<file path="src/rtl/acorn128_init.sv">
// acorn128_init: ACORN-128 initialization stage. It loads the key and IV into a zeroed
//   293-bit state and runs the 1792 state-update steps with ca=cb=1.
// Latency: start sampled at edge E0; final state registered at edge E(INIT_STEPS/UNROLL);
//   done is high for the cycle after that edge.
// Backpressure: none. start is ignored while busy, and is accepted in IDLE or DONE.
//
// Ports:
//   clk, rst     clock (rising edge) and asynchronous active-high reset
//   start        begin initialization (1-cycle pulse sufficient)
//   key, iv      128-bit key / IV, latched when start is accepted; bit 0 is consumed first
//   busy         high while steps are running
//   done         1-cycle pulse when the final state is ready
//   state_valid  state_out holds a completed initialization (held until next start/rst)
//   state_out    ACORN state, bit j = S_j
module acorn128_init #(
    parameter int UNROLL     = 1,    // steps per clock: 1, 2, 4, 8, 16 or 32
    parameter int INIT_STEPS = 1792  // fixed by the algorithm
) (
    input  logic         clk,
    input  logic         rst,
    input  logic         start,
    input  logic [127:0] key,
    input  logic [127:0] iv,
    output logic         busy,
    output logic         done,
    output logic         state_valid,
    output logic [292:0] state_out
);

    typedef enum logic [1:0] {
        ST_IDLE = 2'd0,
        ST_RUN  = 2'd1,
        ST_DONE = 2'd2
    } fsm_t;

    localparam logic [10:0] LP_UNROLL = 11'(UNROLL);
    localparam logic [10:0] LP_STEPS  = 11'(INIT_STEPS);

    fsm_t           r_fsm;
    fsm_t           w_fsm_nxt;
    logic [10:0]    r_cnt;
    logic [127:0]   r_key;
    logic [127:0]   r_iv;
    logic [292:0]   r_state;
    logic           r_state_valid;
    logic           w_accept;
    logic [292:0]   w_step_state;

    function automatic logic maj(input logic x, input logic y, input logic z);
        return (x & y) ^ (x & z) ^ (y & z);
    endfunction

    function automatic logic ch(input logic x, input logic y, input logic z);
        return (x & y) ^ (~x & z);
    endfunction

    // Message bit for step i. Steps past 255 reuse the key with i mod 128,
    // except step 256 which injects the inverted first key bit.
    function automatic logic msg_bit(input logic [10:0] i,
                                     input logic [127:0] k,
                                     input logic [127:0] v);
        logic m;
        if (i < 11'd128)
            m = k[i[6:0]];
        else if (i < 11'd256)
            m = v[i[6:0]];
        else if (i == 11'd256)
            m = ~k[0];
        else
            m = k[i[6:0]];
        return m;
    endfunction

    // One ACORN state update with ca=cb=1. The six LFSR feedbacks are applied
    // in order, each seeing the previously updated bits.
    function automatic logic [292:0] acorn_step(input logic [292:0] s_in, input logic m);
        logic [292:0] s;
        logic         ks;
        logic         f;
        s      = s_in;
        s[288] = s[288] ^ s[235] ^ s[230];
        s[230] = s[230] ^ s[196] ^ s[193];
        s[193] = s[193] ^ s[160] ^ s[154];
        s[154] = s[154] ^ s[111] ^ s[107];
        s[107] = s[107] ^ s[66]  ^ s[61];
        s[61]  = s[61]  ^ s[23]  ^ s[0];
        ks     = s[12] ^ s[154] ^ maj(s[235], s[61], s[193]) ^ ch(s[230], s[111], s[66]);
        f      = s[0] ^ ~s[107] ^ maj(s[244], s[23], s[160]) ^ s[196] ^ ks;
        return {f ^ m, s[292:1]};
    endfunction

    // UNROLL steps chained combinationally; step indices r_cnt .. r_cnt+UNROLL-1.
    always_comb begin
        w_step_state = r_state;
        for (int k = 0; k < UNROLL; k++) begin
            w_step_state = acorn_step(w_step_state, msg_bit(r_cnt + 11'(k), r_key, r_iv));
        end
    end

    always_comb begin
        w_fsm_nxt = r_fsm;
        w_accept  = 1'b0;
        busy      = 1'b0;
        done      = 1'b0;
        case (r_fsm)
            ST_IDLE: begin
                if (start) begin
                    w_accept  = 1'b1;
                    w_fsm_nxt = ST_RUN;
                end
            end
            ST_RUN: begin
                busy = 1'b1;
                if (r_cnt + LP_UNROLL == LP_STEPS)
                    w_fsm_nxt = ST_DONE;
            end
            ST_DONE: begin
                done = 1'b1;
                // Accepting start here allows back-to-back runs with no idle gap.
                if (start) begin
                    w_accept  = 1'b1;
                    w_fsm_nxt = ST_RUN;
                end else begin
                    w_fsm_nxt = ST_IDLE;
                end
            end
            default: w_fsm_nxt = ST_IDLE;
        endcase
    end

    always_ff @(posedge clk or posedge rst) begin
        if (rst) begin
            r_fsm         <= ST_IDLE;
            r_cnt         <= '0;
            r_key         <= '0;
            r_iv          <= '0;
            r_state       <= '0;
            r_state_valid <= 1'b0;
        end else begin
            r_fsm <= w_fsm_nxt;
            if (w_accept) begin
                r_key         <= key;
                r_iv          <= iv;
                r_state       <= '0;
                r_cnt         <= '0;
                r_state_valid <= 1'b0;
            end else if (r_fsm == ST_RUN) begin
                r_state <= w_step_state;
                r_cnt   <= r_cnt + LP_UNROLL;
                if (w_fsm_nxt == ST_DONE)
                    r_state_valid <= 1'b1;
            end
        end
    end

    assign state_valid = r_state_valid;
    assign state_out   = r_state;

endmodule

</file>
<file path="config.mk">
export PLATFORM = asap7
export DESIGN_NAME = acorn128_init
export DESIGN_NICKNAME = d
export VERILOG_FILES = /design/src/rtl/acorn128_init.sv
export SDC_FILE = /design/constraint.sdc
export NUM_CORES = 1
export LEC_CHECK = 0
export BUFFER_PORTS_ARGS = -buffer_cell BUFx2_ASAP7_75t_R
export CAP_MARGIN = 20
export CORE_UTILIZATION = 55
export CORNER = TC
export DETAILED_ROUTE_END_ITERATION = 7
export GPL_ROUTABILITY_DRIVEN = 0
export PLACE_DENSITY = 0.8
export SKIP_CTS_REPAIR_TIMING = 1
export SYNTH_ARGS = -nofsm -noshare
export SYNTH_HDL_FRONTEND = slang
export SYNTH_SLANG_ARGS = --single-unit
</file>
<file path="constraint.sdc">
# times in ps, capacitances in fF
create_clock -name clk -period 5570 [get_ports clk]
set_input_delay 1114 -clock clk [delete_from_list [all_inputs] [get_ports clk]]
set_output_delay 1114 -clock clk [all_outputs]
set_load 1 [all_outputs]
</file>
Yosys cells after proc, flatten, opt, wreduce, memory -nomap -nowiden
Index checks and enable logic that the tools add are counted.
{"block": "op_classes", "order_cmp": 3, "n_addsub": 1, "mux": 22, "bitwise_logic": 36, "n_reduce_logical": 5, "n_eq_ne": 5}
{"operator": "$mux 293", "count": 2}
{"operator": "$xor 1x1->1", "count": 25}
{"operator": "$mux 11", "count": 2}
{"operator": "$bmux 1 s7", "count": 2}
{"operator": "$mux 1", "count": 13}
{"operator": "$add 11x1->11 const B", "count": 1}
{"operator": "$eq 11x11->1 const B", "count": 1}
{"operator": "$eq 11x9->1 const B", "count": 1}
{"operator": "$lt 11x8->1 const B", "count": 1}
{"operator": "$lt 11x9->1 const B", "count": 1}
{"operator": "$and 1x1->1", "count": 8}
{"operator": "$lt 7x8->1 const B", "count": 1}
{"operator": "$pmux 2 s3", "count": 1}
{"operator": "$eq 2x2->1 const B", "count": 2}
{"operator": "$mux 2", "count": 2}
{"operator": "$reduce_bool 2->1", "count": 2}
{"operator": "$not 1->1", "count": 3}
{"operator": "$eq 2x1->1 const B", "count": 1}
{"operator": "$logic_not 2->1", "count": 1}
{"operator": "$reduce_and 2->1", "count": 1}
{"operator": "$reduce_or 2->1", "count": 1}
{"block": "word_totals", "word_cells": 78, "inputBits": 259, "out_inout_bits": 296, "regBits": 563}

Longest topological paths before layout
Gate-level depths: netlist of the first run.
{"block": "logic_depth", "word_depth": 11, "depth_mapped": 13, "depth_no_buf": 10}

Least setup slack after synthesis of the first run
Ideal clock, no wire load.
{"block": "synth_path", "path_kind": "input-to-reg", "from": "input port start", "to": "register r_state[0], in the netlist state_out[0]", "path_buffers": 2, "path_slack_ps": 4292.3, "t_arrival_ps": 1256.0, "required_ps": 5548.3, "setup_time_ps": 21.7, "stages": 5, "path_cell_list": "NAND2x1 AND2x2 BUFx2 BUFx2 AO32x1"}
{"block": "synth_between", "elab_chain_cells": 3, "elab_cells_between_ends": 4, "cone_classes": "3 x mux; 1 x reduce/logical"}
{"element": "from (decl)", "line": "21", "source": "input logic start,"}
{"element": "$mux 1 *", "line": "107, 120"}
{"element": "$mux 1 *"}
{"element": "$mux 293 / $reduce_bool 2->1 (equally long branches)"}
{"element": "to (signal assigned)", "line": "148", "source": "r_state <= w_step_state;"}
{"element": "to (decl)", "line": "44", "source": "logic [292:0] r_state;"}
Mark *: on every way between the ends. The rest lies on a longest branch, timed or not.
A chain may end at the register's enable or synchronous reset.

Final worst setup path of the first run
{"block": "layout_path", "from": "register r_fsm[0]", "to": "output port busy"}
{"block": "layout_between", "elab_chain_cells": 2}
{"element": "from (decl)", "line": "39", "source": "fsm_t r_fsm;"}
{"element": "from (signal assigned)", "line": "140", "source": "r_fsm <= w_fsm_nxt;"}
{"element": "$eq 2x1->1", "line": "105", "source": "case (r_fsm)"}
{"element": "$mux 1", "line": "105"}
{"element": "to (decl)", "line": "24", "source": "output logic busy,"}
Every way passes these cells.

==> impl_metrics.tcl, run 1 <==
set metrics [dict create \
    syn_area_per_cell_um2 0.155 \
    fin_worst_skew_ps 12.3 \
    yosysSeqAreaShare 0.567 \
    startpoint_type "flip-flop" \
    endpoint "busy" \
    r2r-end "state_out[6]" \
    regArea_um2 213 \
    finalHoldViolations 0 \
    rsz0062_at_grt "no" \
    cap_violations 0 \
    synth_top_area_frac 0.567 \
    numClockSinks 563 \
    multiInputGateArea_um2 130 \
    cp-startpoint "r_fsm[0]" \
    yosysMostFrequentCell "DFFASRHQNx1" \
    holdCritPathClass "flip-flop to flip-flop" \
    setup_violations 0 \
    fin_crit_sh 0.278 \
    wl_per_cell_um 2.57 \
    swShare 0.343 \
    numPortBuffers 554 \
    grt_overflow 0 \
    nets 3651 \
    synth.distinct_cells 39 \
    num_antenna_cells 0 \
    design.core.area_um2 676 \
    fmax_ghz 0.646 \
    num_rows 96 \
    cp.arrival_ps 435 \
    ys_seq_elements 563 \
    root_buffer "BUFx8" \
    die_h_um 28.2 \
    drc 0 \
    violations "max-slew violations" \
    drive_above_1_share 0.340 \
    p_switching_uw 123 \
    ios 555 \
    ir_worst_vdd_v 0.000457 \
    seqPwrFrac 0.383 \
    rrSetupSlack_ps 4887 \
    track_usage 0.137 \
    cts_tree "built" \
    slew_headroom -0.310 \
    reg2reg_depth 5 \
    clk_latency_ps 106 \
    drtPass1Iterations 5 \
    viasPerCell 7.73 \
    fin_crit_ps 1549 \
    die_area_um2 793 \
    synth_warnings 1 \
    initial_core_util 0.557 \
    tns_ps 0 \
    n_fill_cell 3310 \
    worstReg2RegStart "r_fsm[0]" \
    grt_max_degree 221 \
    clkTransAtPathRegs_ps 18 \
    synth-main-ff-cell "DFFASRHQNx1" \
    die_w_um 28.2 \
    ys_top_cells_by_area "DFFASRHQNx1, AO32x1, OA21x2" \
    worstSetupPathType "flip-flop to output pin" \
    worstMarginPinSlew_ps 419 \
    wirelength_um 9400 \
    hpwl_um 6530 \
    p_int_uw 234 \
    first_iter_violations 1263 \
    netlist_top_cells_count "DFFASRHQNx1, INVx1, AO32x1, NAND2x1, OA21x2" \
    syn_inst 2424 \
    antenna_left 0 \
    clkPwrFrac 0.241 \
    end_kind "output pin" \
    numCtsBuffers 30 \
    vias 28277 \
    synth_area_um2 376 \
    areaGrowthSynthToFinish_pct 19.5 \
    clock_path_buffers 3 \
    grt_first_pass_wirelength_um 14100 \
    status "finished, violations left" \
    critical_path_required_ps 4456 \
    grt_pass1_vias 24520 \
    cp_max_fo 143 \
    utilization 0.665 \
    yosys.area.top_type "DFFASRHQNx1" \
    pwr-share-comb 0.375 \
    async_flop_share 1.00 \
    maxSlewViolCount 150 \
    p_per_area_nw_per_um2 795 \
    p_leak_uw 0.313 \
    cts_htree_levels 1 \
]
## worst min path at each step
| stage | cells past startpoint | startpoint | endpoint |
|---|---|---|---|
| 2_1_floorplan | 1 | state_out[292] | state_out[292] |
| 3_3_place_gp | 1 | state_out[292] | state_out[292] |
| 3_5_place_dp | 1 | state_out[60] | state_out[60] |
| 4_1_cts | 1 | state_out[60] | state_out[60] |
| 5_1_grt | 1 | state_out[60] | state_out[60] |
| 6_report | 1 | state_out[60] | state_out[60] |
## power groups by stage
stage | registers, µW | logic [µW] | clock network [µW]
after floorplan | 139 | 113 | 0
after global placement | 139 | 131 | 0
final | 137 | 134 | 86.3
after global routing | 138 | 140 | 90.1
after detailed placement | 139 | 132 | 0
after CTS | 137 | 133 | 86.7
## placed cells by master, fill, tap and decap left out, types with 11 or more instances in the layout
master       count
DFFASRHQNx1    563
TIEHIx1        563
BUFx2          558
INVx1          389
AO32x1         292
NAND2x1        267
OA21x2         263
OR2x2           92
OA211x2         88
AO21x1          62
AND2x2          52
OR3x1           32
BUFx16f         28
AND3x1          21
XNOR2x2         18
OR4x1           14
BUFx3           12
AOI22x1         11
## logic make-up (layout without fill, tap and decap cells)
kind of cell / Yosys count / in the layout / share of synthesized area
AOI/OAI and AO/OA: 746 / 746 / 0.219
buffers and inverters: 598 / 1027 / 0.0881
adders and majority gates: 2 / 2 / 0.000697
and+or+nand+nor: 493 / 493 / 0.116
xor gates and xnor gates: 21 / 21 / 0.00899
DFF: 563 / 563 / 0.567
other: 1 / 563 / 0.000116
## critical path, stage by stage (launching register included)
cell and delay, ps:
DFFASRHQNx1 78, INVx4 60, NAND2x1 114, INVx1 39
BUFx2 34
## state kept, by name, summed over array words and instances, names as in the netlist
register     flops
r_iv           128
state_out      293
state_valid      1
r_fsm            2
r_key          128
r_cnt           11
## metal layers
layer / GRT usage / share of wire / routed length [µm]
M7: 0 / 0 / 0
M4: 0.0505 / 0.18 / 1700
M3: 0.268 / 0.47 / 4450
M2: 0.332 / 0.30 / 2840
M6: 0 / 0.00043 / 4
M5: 0.0318 / 0.042 / 398
## layout make-up
class	count	share of cell area
clock buffer	44	0.0254
clock inverter	11	0.00347
inverter	394	0.0387
multi-input combinational	1262	0.288
sequential	563	0.475
tap	241	0.0156
tie	563	0.0548
timing repair buffer	578	0.0990
## per-stage QoR
stage | worst slack [ps] | instance area (µm²) | power (µW) | std cells | hold WS [ps]
detailed placement | 4008 | 435 | 272 | 3597 | 58.4
global route | 3983 | 450 | 368 | 3656 | 60.7
CTS | 4006 | 448 | 357 | 3652 | 58.2
finish | 4021 | 450 | 357 | 3656 | 58.0
global placement | 4015 | 435 | 270 | 3597 | 56.8
floorplan | 2882 | 401 | 252 | 2986 | 55.4
Note: power is estimated with default switching activity, not from simulation.
==> run 2, diff against run 1 <==
clock period = 1580 ps   (was 5570 ps; I/O delays follow)
==> impl_metrics.tcl, run 2 (synthesized netlist as in run 1, its figures left out) <==
set metrics [dict create \
    worstMarginPinSlew_ps 305 \
    tns_ps 0 \
    rsz0062_at_grt "no" \
    status "finished, final reports clean" \
    slew_headroom 0.0457 \
    critical_path_required_ps 1264 \
    design.core.area_um2 676 \
    wl_per_cell_um 2.57 \
    wirelength_um 9410 \
    startpoint_type "flip-flop" \
    nets 3655 \
    drive_above_1_share 0.341 \
    fin_crit_sh 0.491 \
    areaGrowthSynthToFinish_pct 19.7 \
    grt_overflow 0 \
    num_antenna_cells 0 \
    cp.arrival_ps 459 \
    grt_max_degree 231 \
    fin_crit_ps 775 \
    track_usage 0.137 \
    largest_reg_flops 293 \
    multiInputGateArea_um2 130 \
    fmax_ghz 1.29 \
    numCtsBuffers 30 \
    antenna_left 0 \
    ir_worst_vdd_v 0.00145 \
    fin_worst_skew_ps 14.4 \
    finalHoldViolations 0 \
    clock_path_buffers 3 \
    clkTransAtPathRegs_ps 18 \
    numPortBuffers 554 \
    holdCritPathClass "flip-flop to flip-flop" \
    cts_tree "built" \
    grt_pass1_vias 24249 \
    initial_core_util 0.557 \
    p_total_uw 1260 \
    vias 28055 \
    mostFrequentLayoutCells "DFFASRHQNx1, TIEHIx1, BUFx2" \
    num_rows 96 \
    cts_htree_levels 1 \
    die_area_um2 793 \
    die_h_um 28.2 \
    grt_first_pass_wirelength_um 14100 \
    cap_violations 0 \
    worstSetupPathType "flip-flop to output pin" \
    ios 555 \
    n_fill_cell 3255 \
    cp_max_fo 141 \
    setup_violations 0 \
    hpwl_um 6600 \
    root_buffer "BUFx8" \
    end_kind "output pin" \
    viasPerCell 7.67 \
    regArea_um2 213 \
    die_w_um 28.2 \
    clk_latency_ps 108 \
    p_per_area_nw_per_um2 2790 \
    drtPass1Iterations 5 \
    first_iter_violations 963 \
    dpl_cell_area_um2 435 \
    stdcell_area_um2 450 \
    maxSlewViolCount 0 \
    drc 0 \
    numClockSinks 563 \
    p_leak_uw 0.314 \
]
run 2: cell types whose count changed in the layout (fill, tap and decap cells not counted), sizes merged:
| cell | before | now |
|---|---|---|
| BUF | 622 | 624 |
| CKINVDC | 2 | 4 |
| INV | 403 | 401 |
run 2: through the flow:
step	std cells	utilization	hold slack (ps)	worst slack, ps
2_1_floorplan	2986	-	55.4	484
3_3_place_gp	3599	0.643	57.2	815
3_5_place_dp	3599	0.643	57.5	807
4_1_cts	3652	0.663	57.1	809
5_1_grt	3658	0.666	58.3	781
6_report	3658	0.666	56.9	805
run 2: final cells by class:
cell class,count,area share
sequential,563,0.474
multi-input combinational,1262,0.288
timing repair buffer,582,0.100
tie,563,0.0547
inverter,394,0.0387
clock buffer,42,0.0246
tap,241,0.0156
clock inverter,11,0.00447
run 2: worst max-delay path: stages, from the launching register on:
cell and delay, ps:
DFFASRHQNx1 78, INVx4 66, NAND2x1 110, INVx1 43
BUFx2 34
run 2: layer usage:
metal,GRT usage,vias up,routed length (µm)
M7,0,-,0
M6,0,0,4
M5,0.0329,6,403
M4,0.0521,358,1680
M3,0.264,2773,4420
M2,0.333,15277,2910
M1,-,9641,-
run 2: path summary, 6_finish.rpt:
kind	startpoint	endpoint	slack, ps	cells past startpoint
worst max-delay path	r_fsm[0]	busy	805	4
worst max register to register	r_cnt[0]	state_out[292]	894	11
max in group asynchronous	rst	state_out[8]	1054	4
worst min register to register	state_out[60]	state_out[60]	57	1
min in group asynchronous	rst	r_iv[87]	232	2
worst min-delay path	state_out[60]	state_out[60]	57	1
run 2: power breakdown:
| part | switching, µW | internal (µW) | leakage, µW | total [µW] |
|---|---|---|---|---|
| clock network | 149 | 151 | 0.0187 | 300 |
| registers | 47.3 | 436 | 0.0923 | 483 |
| logic | 237 | 236 | 0.203 | 473 |
| total | 433 | 823 | 0.314 | 1260 |
==> run 3, diff against run 2 <==
CORE_UTILIZATION = 51   (was 55)
PLACE_DENSITY = 0.78   (was 0.8)
clock period = 660 ps   (was 1580 ps; I/O delays follow)
==> impl_metrics.tcl, run 3 (synthesized netlist as in run 1, its figures left out) <==
set metrics [dict create \
    status "finished, violations left" \
    violations "max-slew violations" \
    mostFrequentLayoutCells "DFFASRHQNx1, TIEHIx1, BUFx2" \
    end_kind "flip-flop" \
    wl_m4_um 1860 \
    setup_violations 0 \
    cts_htree_levels 1 \
    cp.arrival_ps 634 \
    numClockSinks 563 \
    p_total_uw 2980 \
    r2r-end "state_out[292]" \
    pwr-share-comb 0.374 \
    slew_headroom -0.567 \
    rsz0062_at_grt "no" \
    holdPathStages 2 \
    wl_m3_um 4270 \
    cp-startpoint "r_cnt[0]" \
    p_leak_uw 0.310 \
    ios 555 \
    vias 27683 \
    worstMarginPinSlew_ps 501 \
    numCtsBuffers 30 \
    cp_max_fo 122 \
    largest_reg_flops 293 \
    clk_latency_ps 109 \
    dp_slack_ps 171 \
    num_antenna_cells 0 \
    die_h_um 29.2 \
    initial_core_util 0.514 \
    grt_max_degree 166 \
    cap_violations 0 \
    min-delay-start "key[105]" \
    wl_per_cell_um 2.55 \
    grt_first_pass_wirelength_um 13900 \
    p_per_area_nw_per_um2 6630 \
    finalHoldViolations 0 \
    finalNonFillerCells 3661 \
    design.core.area_um2 732 \
    tns_ps 0 \
    fmax_ghz 1.80 \
    worstSetupPathType "flip-flop to flip-flop" \
    drc 0 \
    ir_worst_vdd_v 0.00479 \
    nets 3651 \
    clock_path_buffers 3 \
    die_area_um2 851 \
    areaGrowthSynthToFinish_pct 19.4 \
    first_iter_violations 1079 \
    worstReg2RegStart "r_cnt[0]" \
    grt_overflow 0 \
    drtPass1Iterations 5 \
    holdCritPathClass "input port to flip-flop" \
    grt_pass1_vias 23390 \
    root_buffer "BUFx8" \
    startpoint_type "flip-flop" \
    hpwl_um 6590 \
    critical_path_required_ps 737 \
    clkTransAtPathRegs_ps 25 \
    worst_slack_ps 103 \
    seqPwrFrac 0.389 \
    maxSlewViolCount 154 \
    swShare 0.342 \
    viasPerCell 7.56 \
    numPortBuffers 554 \
    p_int_uw 1960 \
    num_rows 100 \
    reg2reg_depth 10 \
    p_switching_uw 1020 \
    clkPwrFrac 0.238 \
    track_usage 0.127 \
    drive_above_1_share 0.339 \
    rrSetupSlack_ps 103 \
    n_fill_cell 3668 \
    fin_worst_skew_ps 15.1 \
    antenna_left 0 \
    min_to "r_key[105]" \
    fin_crit_ps 557 \
    wirelength_um 9330 \
    die_w_um 29.2 \
    dp_cells 3609 \
    wl_m2_um 2870 \
    fin_crit_sh 0.843 \
    cts_tree "built" \
]
run 3: cell types whose count changed in the layout (fill, tap and decap cells not counted), moves of 2 or more:
| cell | before | now |
|---|---|---|
| BUFx16f | 30 | 27 |
| BUFx3 | 16 | 8 |
| BUFx2 | 558 | 556 |
| BUFx10 | 4 | 8 |
| BUFx24 | 4 | 2 |
| BUFx6f | 4 | 10 |
| INVx5 | 3 | 1 |
run 3: how the worst max path moves through the flow:
stage               slack [ps]        endpoint
floorplan                   12        r_cnt[0]
global placement           177  state_out[292]
detailed placement         171  state_out[292]
CTS                        144            busy
global route               125  state_out[292]
finish                     103  state_out[292]
run 3: final cells by class:
| cell class | count | area (µm²) | share of cell area |
|---|---|---|---|
| repair buffers | 578 | 44.2 | 0.0985 |
| well taps | 251 | 7.32 | 0.0163 |
| flip-flops and latches | 563 | 213 | 0.475 |
| tie cells | 563 | 24.6 | 0.0548 |
| multi-input cells | 1262 | 130 | 0.289 |
| clock buffers | 40 | 10.8 | 0.0241 |
| clock inverters | 10 | 1.63 | 0.00363 |
| inverters | 394 | 17.5 | 0.0389 |
run 3: metrics by stage:
step | cell area [µm²] | hold WS, ps | util
floorplan | 401 | 55.4 | -
global placement | 436 | 57.6 | 0.596
detailed placement | 436 | 58.1 | 0.596
CTS | 448 | 40.3 | 0.613
global route | 449 | 37.8 | 0.614
finish | 449 | 40.4 | 0.614
run 3: per-layer routing:
metal,vias to the layer above,track usage,part of all wire
M7,-,0,0
M6,2,0,0
M5,6,0.0260,0.036
M4,327,0.0583,0.20
M3,2765,0.237,0.46
M2,14953,0.312,0.31
M1,9630,-,-
run 3: power groups by stage:
| stage | registers (µW) | logic [µW] | clock network (µW) |
|---|---|---|---|
| 4_1_cts | 1160 | 1100 | 713 |
| 5_1_grt | 1170 | 1160 | 740 |
| 3_5_place_dp | 1180 | 1100 | 0 |
| 3_3_place_gp | 1180 | 1090 | 0 |
| 6_report | 1160 | 1110 | 708 |
| 2_1_floorplan | 1160 | 952 | 0 |
run 3: critical path, cell delays in order, from the launching register on:
cell and delay [ps]:
DFFASRHQNx1 75, BUFx6f 53, OA211x2 102, OR3x1 32, AND3x1 19, OA221x2 33, OR4x1 40, AO22x1 29
OA211x2 33, XNOR2x1 23, OAI22x1 13
